==> src/rtl/keypad_pkg.sv <==
// keypad_encoder shared types, key codes and the {row,col} key map.
// Also holds small helpers for column drive and row priority.
package keypad_pkg;

  typedef enum logic [1:0] {
    ST_SCAN,
    ST_DEBOUNCE,
    ST_EMIT,
    ST_RELEASE
  } state_t;

  localparam logic [3:0] KEY_CLEAR = 4'hF;
  localparam logic [3:0] KEY_ENTER = 4'hE;

  // Indexed {row, col}; entry 0 is row0/col0.
  localparam logic [3:0] KEY_MAP [16] = '{
    4'h1, 4'h2, 4'h3, 4'hA,
    4'h4, 4'h5, 4'h6, 4'hB,
    4'h7, 4'h8, 4'h9, 4'hC,
    KEY_CLEAR, 4'h0, KEY_ENTER, 4'hD
  };

  function automatic logic [3:0] col_drive(
    input logic [1:0] idx
  );
    return ~(4'b0001 << idx);
  endfunction

  // Lowest-index low row wins.
  function automatic logic [1:0] first_low(
    input logic [3:0] r
  );
    if (!r[0])      return 2'd0;
    else if (!r[1]) return 2'd1;
    else if (!r[2]) return 2'd2;
    else            return 2'd3;
  endfunction

endpackage

==> src/rtl/keypad_if.sv <==
// Keypad pins plus the key event bus.
// master: encoder side (drives col, pressed_button); slave: consumer.
interface keypad_if;
  logic [3:0] row;
  logic [3:0] col;
  logic [4:0] pressed_button;

  modport master (
    input  row,
    output col,
    output pressed_button
  );

  modport slave (
    output row,
    input  col,
    input  pressed_button
  );
endinterface

==> src/rtl/keypad_encoder_row_sync.sv <==
// 4-bit two-flop synchronizer for the keypad rows.
// Ports: clock, reset (async, high), row_a in, row_s out; resets to 4'hF.
module row_sync (
  input  logic       clock,
  input  logic       reset,
  input  logic [3:0] row_a,
  output logic [3:0] row_s
);

  logic [3:0] meta;

  always_ff @(posedge clock or posedge reset) begin
    if (reset) begin
      meta  <= 4'hF;
      row_s <= 4'hF;
    end else begin
      meta  <= row_a;
      row_s <= meta;
    end
  end

endmodule

==> src/rtl/keypad_encoder.sv <==
// 4x4 keypad scanner/debouncer emitting one strobe per press.
// Ports: clock, reset (async, high), kp (keypad_if.master).
module keypad_encoder
  import keypad_pkg::*;
#(
  parameter int SCAN_DIV = 1000,
  parameter int DEBOUNCE = 4
) (
  input  logic     clock,
  input  logic     reset,
  keypad_if.master kp
);

  localparam int DW = $clog2(SCAN_DIV);
  localparam int CW = $clog2(DEBOUNCE + 1);
  localparam logic [DW-1:0] DIV_MAX =
    DW'(SCAN_DIV - 1);
  localparam logic [CW-1:0] DB_N =
    CW'(DEBOUNCE);

  logic [3:0]    row_s;
  logic [DW-1:0] div;
  logic [CW-1:0] cnt;
  logic [1:0]    col_idx;
  logic [1:0]    cand;
  logic [3:0]    col_q;
  logic [4:0]    pb_q;
  state_t        state;

  logic          sample;
  logic          all_high;
  logic          cand_low;
  logic [CW-1:0] cnt_inc;
  logic          cnt_last;
  logic [1:0]    nxt_idx;
  logic [1:0]    hit_row;

  row_sync u_sync (
    .clock (clock),
    .reset (reset),
    .row_a (kp.row),
    .row_s (row_s)
  );

  assign sample   = (div == DIV_MAX);
  assign all_high = (row_s == 4'hF);
  assign cand_low = ~row_s[cand];
  assign cnt_inc  = cnt + CW'(1);
  assign cnt_last = (cnt_inc == DB_N);
  assign nxt_idx  = col_idx + 2'd1;
  assign hit_row  = first_low(row_s);

  assign kp.col            = col_q;
  assign kp.pressed_button = pb_q;

  always_ff @(posedge clock or posedge reset) begin
    if (reset) begin
      state   <= ST_SCAN;
      div     <= '0;
      cnt     <= '0;
      col_idx <= 2'd0;
      cand    <= 2'd0;
      col_q   <= 4'b1110;
      pb_q    <= 5'b0;
    end else begin
      div  <= sample ? '0 : div + DW'(1);
      pb_q <= 5'b0;
      unique case (state)
        ST_SCAN: begin
          if (sample) begin
            if (all_high) begin
              col_idx <= nxt_idx;
              col_q   <= col_drive(nxt_idx);
            end else begin
              cand <= hit_row;
              cnt  <= CW'(1);
              if (DEBOUNCE == 1) begin
                state <= ST_EMIT;
                pb_q  <= {1'b1,
                  KEY_MAP[{hit_row, col_idx}]};
              end else begin
                state <= ST_DEBOUNCE;
              end
            end
          end
        end
        ST_DEBOUNCE: begin
          if (sample) begin
            if (cand_low) begin
              cnt <= cnt_inc;
              if (cnt_last) begin
                state <= ST_EMIT;
                pb_q  <= {1'b1,
                  KEY_MAP[{cand, col_idx}]};
              end
            end else begin
              state   <= ST_SCAN;
              col_idx <= nxt_idx;
              col_q   <= col_drive(nxt_idx);
            end
          end
        end
        ST_EMIT: begin
          state <= ST_RELEASE;
          cnt   <= '0;
        end
        ST_RELEASE: begin
          if (sample) begin
            if (all_high) begin
              cnt <= cnt_inc;
              if (cnt_last) begin
                state   <= ST_SCAN;
                col_idx <= nxt_idx;
                col_q   <= col_drive(nxt_idx);
              end
            end else begin
              cnt <= '0;
            end
          end
        end
        default: state <= ST_SCAN;
      endcase
    end
  end

endmodule

==> src/flat_wrapper.sv <==
// flat-port wrapper written by rule: the top's interface ports become plain ports
module keypad_encoder_flat import keypad_pkg::*;
#(
  parameter int SCAN_DIV = 1000,
  parameter int DEBOUNCE = 4
)
  (clock, reset, kp_row, kp_col, kp_pressed_button);
  keypad_if kp_i ();
  input  logic clock;
  input  logic reset;
  input wire logic [$bits(kp_i.row)-1:0] kp_row;
  output wire logic [$bits(kp_i.col)-1:0] kp_col;
  output wire logic [$bits(kp_i.pressed_button)-1:0] kp_pressed_button;
  assign kp_i.row = kp_row;
  assign kp_col = kp_i.col;
  assign kp_pressed_button = kp_i.pressed_button;
  keypad_encoder #(.SCAN_DIV(SCAN_DIV), .DEBOUNCE(DEBOUNCE)) u_core (.clock(clock), .reset(reset), .kp(kp_i));
endmodule
==> config.mk <==
export PLATFORM = asap7
export DESIGN_NAME = keypad_encoder_flat
export DESIGN_NICKNAME = d
export VERILOG_FILES = /design/src/rtl/keypad_pkg.sv /design/src/rtl/keypad_if.sv /design/src/rtl/keypad_encoder_row_sync.sv /design/src/rtl/keypad_encoder.sv /design/src/flat_wrapper.sv
export SDC_FILE = /design/constraint.sdc
export NUM_CORES = 1
export LEC_CHECK = 0
export ABC_AREA = 1
export BUFFER_PORTS_ARGS = -buffer_cell BUFx2_ASAP7_75t_R
export CORE_MARGIN = 1.2
export CORE_UTILIZATION = 40
export CORNER = BC
export DETAILED_ROUTE_END_ITERATION = 16
export PLACE_DENSITY = 0.69
export SLEW_MARGIN = 40
export SYNTH_ARGS = -nofsm -noshare
export SYNTH_HDL_FRONTEND = slang
export SYNTH_SLANG_ARGS = --single-unit
==> constraint.sdc <==
# times in ps, capacitances in fF
create_clock -name clock -period 445 [get_ports clock]
set_clock_uncertainty 5 [all_clocks]
set_input_delay 133.5 -clock clock [delete_from_list [all_inputs] [get_ports clock]]
set_output_delay 133.5 -clock clock [all_outputs]
set_load 0.5 [all_outputs]
---- Word level (Yosys, flattened, before mapping) ----
Memories as Yosys holds them, arrays and structs flattened.
Index checks and enable logic that the tools add are counted.
word-level totals
  bits in read-only memories .............. 64
  logic and storage cells ................. 85
  register bits after elaboration ......... 36
  output and inout bits ................... 9
  memories ................................ 1
cells by class
  multiplexer cells ....................... 44
  equality and inequality tests ........... 16
  add/subtract/negate cells ............... 3
  bitwise gates (word level) .............. 3
  shift operators ......................... 1
  reduce and logical (&&, ||, !) cells .... 6
  order comparisons ....................... 2
memories
  memory           depth  width  read ports  clocked after memory_dff  wr ports  RTL line              text
  (no name shown)  16     4      1           0                         0         keypad_encoder.sv:94  KEY_MAP[{cand, col_idx}]};
operators by type and width
  kind                     number
  $mux W4                  9
  $mux W2                  17
  $mux W5                  4
  $mux W3                  6
  $ne A2 B1 Y1 const B     7
  $pmux W3 S4              1
  $pmux W4 S3              1
  $add A10 B1 Y10 const B  1
  $eq A10 B10 Y1 const B   1
  $mux W10                 1
  $pmux W2 S4              1
  $reduce_and A8 Y1        1
  $reduce_and A7 Y1        1
  $pmux W2 S3              1
  $ge A5 B5 Y1 const B     1
  $not A4 Y5               1
  $reduce_and A5 Y1        1
  $eq A2 B2 Y1 const B     2
  $eq A4 B4 Y1 const B     1
  $ne A2 B2 Y1 const B     2
  $not A4 Y4               1
  $shl A1 B2 Y4 const A    1
  $add A3 B1 Y3 const B    1
  $eq A3 B3 Y1 const B     1
  other kinds (10)         11

---- Depth between registers and ports, before layout ----
  depth in word-level cells ............... 8
  depth in mapped cells ................... 10

---- Cells and area by module ----
A second synthesis with hierarchy kept.
second synthesis, totals
  cell total of the unflattened synthesis .. 233
  area total of the unflattened synthesis .. 31.901 um2
modules (own cells, without submodules)
  module          area each (um2)  times used  sequential area each (um2)  cells each
  keypad_encoder  28.169           1           10.614                      215
  row_sync        3.732            1           3.033                       18

---- Worst setup path after synthesis ----
No wires, ideal clock.
  path type ............................... register -> register
  start ................................... reg u_core.cand[0]
  end ..................................... reg u_core.pb_q[1], in the netlist u_core.kp.pressed_button[1]
  setup slack ............................. 252.2 ps
  cell stages (with the launch flop) ...... 9
  data arrival time ....................... 173.1 ps
  period minus slack after synthesis ...... 192.8 ps
  path buffers ............................ 1
  cells stage by stage .................... DFFASRHQNx1 > INVx2 > NOR2x1 > NOR2x1 > OAI21x1 > INVx1 > AND3x1 > BUFx6f > OA21x2
on the way
  word-level cells in the longest chain between the ends .. 8
ends and longest elaborated chain
  item                                         RTL line              text
  from (decl)                                  keypad_encoder.sv:25  logic [1:0] cand;
  from (signal assigned)                       keypad_encoder.sv:75  cand <= hit_row;
  $not A4 Y5 (not written as such)             keypad_encoder.sv:94
  $mem_v2 Z16 W4                               --
  $mux W4 (not written as such) (2 in series)  keypad_encoder.sv:94
  $mux W5                                      keypad_encoder.sv:91  if (cnt_last) begin
  $mux W5 (*)                                  keypad_encoder.sv:89  if (cand_low) begin
  $mux W5 (*)                                  keypad_encoder.sv:88  if (sample) begin
  $mux W5 (*)                                  keypad_encoder.sv:68  unique case (state)
  to (signal assigned)                         keypad_encoder.sv:79  pb_q <= {1'b1,
  to (signal assigned)                         keypad_encoder.sv:93  pb_q <= {1'b1,
  to (decl)                                    keypad_encoder.sv:27  logic [4:0] pb_q;
Every way passes the cells marked *; elsewhere a longest branch is shown, timed or not. The select of a mux whose other input is x is not followed.
A chain may end at the register's enable or synchronous reset.

---- Worst setup path after layout ----
  start ................................... reg u_core.col_q[0], in the netlist u_core.kp.col[0]
  end ..................................... out kp_col[0]
RTL lines
  item                    RTL line               text
  from (decl)             keypad_encoder.sv:26   logic [3:0] col_q;
  from (signal assigned)  keypad_encoder.sv:73   col_q <= col_drive(nxt_idx);
  from (signal assigned)  keypad_encoder.sv:99   col_q <= col_drive(nxt_idx);
  from (signal assigned)  keypad_encoder.sv:114  col_q <= col_drive(nxt_idx);
  to (decl)               flat_wrapper.sv:12     output wire logic [$bits(kp_i.col)-1:0] kp_col;
No word-level cell between the ends.

==> out/metrics.csv <==
stage,metric,value,unit
cts,CTS resizes,0,
worst_setup_path,Worst setup EP type,primary output,
cts,CTS HTree Levels,2,
power,internal power,112,uW
synthesis,Ys Warns,1,
cts,Max clock buf depth,2,
sta,setup TNS,0,ps
final_layout,final net count,258,
worst_setup_path,WS Path Type,flop to primary output,
sta,RSZ-0062 raised after global routing,false,
drt,Pre-antenna DRT Iters,2,
cts,hold_buf cts,0,
cts,CTS root buffer,BUFx2,
worst_hold_path,hold path start,u_core.u_sync.meta[1],
die,die height,10.9,um
place,DP Area,32.8,um2
worst_hold_path,worst hold path type,flop to flop,
run,Max Cap Viol,0,
drt,DR DRC count,0,
die,IO Pins,15,
worst_setup_path,critical path's slowest cell,DFFASRHQNx1,
power,Clk pwr share,45.5,%
die,Core Rows,30,
synthesis,mapped cell area,28.8,um2
power,Gate power share,5.4,%
final_layout,fin util,49.1,%
worst_setup_path,worst r2r src,u_core.cand[1],
drt,final WL,396,um
power,leak pwr,0.0160,uW
synthesis,sequential area share after synthesis,47.4,%
worst_setup_path,critical-path cell list,INVx1 -> BUFx2,
power,Power Density,4720,mW/mm2
final_layout,share of layout cells above drive strength 1,21.0,%
place,I/O Buffers,14,
cts,TritonCTS Sinks,36,
sta,min cycle time layout,248,ps
grt,vias in the first global route,1554,
die,DIE AREA,118,um2
synthesis,Synth cell types,25,
power,switching share of power,29.4,%
worst_setup_path,Worst Path Buf+Inv,2,
grt,grt total ovfl,0,
drt,Avg WL per Cell,1.27,um
worst_setup_path,crit path launch,u_core.kp.col[0],
cts,worst-skew pair later-pin latency,38,ps
power,Sequential Power Share,49.1,%
cts,CTS tree,built,
cts,clock-pin slew on the worst setup and hold paths,24,ps
drt,drt initial violations,50,
die,die width,10.9,um
cts,Inserted Clock Buffers,5,
sta,Final Hold Viols,0,
final_layout,Area growth syn-to-layout,16.3,%
drt,vias,1682,
grt,first-pass GRT wire length,699,um
final_layout,ANT cells,0,
synthesis,number of synthesized register bits,36,
die,core area,68.2,um2
grt,pin count of the biggest net entering global routing,24,
sta,Max Slew Vio Count,0,
sta,Worst Max-Slew Pin Slew,116,ps
power,switching power total,46.5,uW
worst_setup_path,crit path max fanout,2,
die,Initial Util,42.2,%
grt,Total GRT Usage,4.39,%
place,post-DP HPWL,313,um
power,peak supply drop,1430,uV
worst_setup_path,Worst path top cell family by delay,flip-flops,
sta,relative slew slack,63.8,%
sta,f_max,4040,MHz
drt,drt via density,5.39,
worst_setup_path,CP arrival,109,ps
place,Final Wtd Congestion,0.544,
final_layout,final instance area,33.5,um2
synthesis,Syn Inst Count,198,
cts,Post-CTS Setup Bufs,0,
sta,final cycle utilization of the critical path,55.7,%
worst_setup_path,Critical Path RT,307,ps
worst_setup_path,Crit path largest cell delay,43,ps
sta,final setup violation count,0,
worst_setup_path,Critical Path Start Type,flop,
drt,"antenna viol nets, final",0,
synthesis,mean post-synth cell area,0.145,um2
run_status,status,finished clean,
## metrics by stage
step	hold slack, ps	std cells	power (uW)	setup WS, ps
detailed placement	26.1	305	88.8	211
global route	27.4	312	163	193
CTS	26.2	312	159	196
global placement	25.9	305	88.7	213
finish	26.1	312	158	197
floorplan	25.8	233	86.9	198
## cells by family (layout without fill, tap and decap cells)
group / Yosys count / count (layout) / synth area share (%)
simple gates: 62 / 62 / 22.3
compound gates: 50 / 50 / 18.8
buf+inv: 42 / 61 / 7.44
flops: 36 / 36 / 47.4
xor+xnor: 7 / 7 / 3.90
other cells: 1 / 36 / 0.152
## power groups by stage
stage               sequential, uW  combinational, uW  clock [uW]
floorplan                     80.2               6.66           0
detailed placement            80.2               8.56           0
global placement              80.2               8.50           0
global route                  77.9               9.41        76.1
CTS                           77.8               8.56        72.8
finish                        77.7               8.57        71.9
## routing by layer
layer / part of all wire [%] / up-vias / global-route usage [%] / wire [um]
M1: - / 683 / - / -
M2: 41 / 933 / 10.1 / 163
M3: 49 / 56 / 8.25 / 193
M4: 7.3 / 10 / 1.70 / 29
M5: 2.5 / 0 / 1.44 / 10
M6: 0 / 0 / 0 / 0
M7: 0 / - / 0 / 0
## layout make-up
type                            instances  area [um2]
Sequential cell                        36        13.6
Inverter                               39        1.78
Timing Repair Buffer                   15        1.11
Multi-Input combinational cell        119        13.0
Tie cell                               36        1.57
Clock buffer                            7       0.671
Tap cell                               60        1.75
Fill cell                             362        34.7
## cells in the mapped netlist
| cell type | instances | area [um2] |
|---|---|---|
| NAND3x1 | 3 | 0.481 |
| OR2x2 | 1 | 0.0875 |
| NAND2x2 | 2 | 0.292 |
| NAND3x2 | 2 | 0.583 |
| OAI21x1 | 25 | 2.92 |
| DFFASRHQNx1 | 36 | 13.6 |
| INVx2 | 2 | 0.117 |
| NOR2x2 | 4 | 0.583 |
| OR3x1 | 1 | 0.0875 |
| INVx1 | 36 | 1.57 |
| NOR2x1 | 27 | 2.36 |
| NAND2x1 | 11 | 0.962 |
| XOR2x2 | 6 | 0.962 |
| AND3x1 | 5 | 0.437 |
| BUFx2 | 1 | 0.0729 |
| TIEHIx1 | 1 | 0.0437 |
| AND2x2 | 5 | 0.437 |
| OA211x2 | 1 | 0.117 |
| AOI21x1 | 7 | 0.816 |
| INVx4 | 1 | 0.0875 |
| OA21x2 | 6 | 0.612 |
| BUFx6f | 2 | 0.292 |
| AO21x1 | 11 | 0.962 |
| OR4x1 | 1 | 0.102 |
| XNOR2x2 | 1 | 0.160 |
## sequential cells by signal (all words and copies together), names as in the netlist
| signal | flops |
|---|---|
| u_core.cand | 2 |
| u_core.cnt | 3 |
| u_core.col_idx | 2 |
| u_core.div | 10 |
| u_core.kp.col | 4 |
| u_core.kp.pressed_button | 5 |
| u_core.state | 2 |
| u_core.u_sync.meta | 4 |
| u_core.u_sync.row_s | 4 |
## cell usage in the layout (no fill, tap or decap), types with 5 or more instances in the layout
master | Yosys | layout
XOR2x2 | 6 | 6
AO21x1 | 11 | 11
BUFx2 | 1 | 20
TIEHIx1 | 1 | 36
DFFASRHQNx1 | 36 | 36
NOR2x1 | 27 | 27
OAI21x1 | 25 | 25
AND2x2 | 5 | 5
AOI21x1 | 7 | 7
NAND2x1 | 11 | 11
INVx1 | 36 | 36
OA21x2 | 6 | 6
AND3x1 | 5 | 5
## final timing paths
path / end / slack [ps] / depth (start not counted)
setup / recovery: kp_col[0] / 197 / 2
hold / removal: u_core.u_sync.row_s[1] / 26 / 1
setup reg to reg: u_core.kp.col[2] / 233 / 7
hold reg to reg: u_core.u_sync.row_s[1] / 26 / 1
max in group asynchronous: u_core.div[0] / 253 / 3
min in group asynchronous: u_core.col_idx[0] / 112 / 2
(Power assumes the default switching activity.)
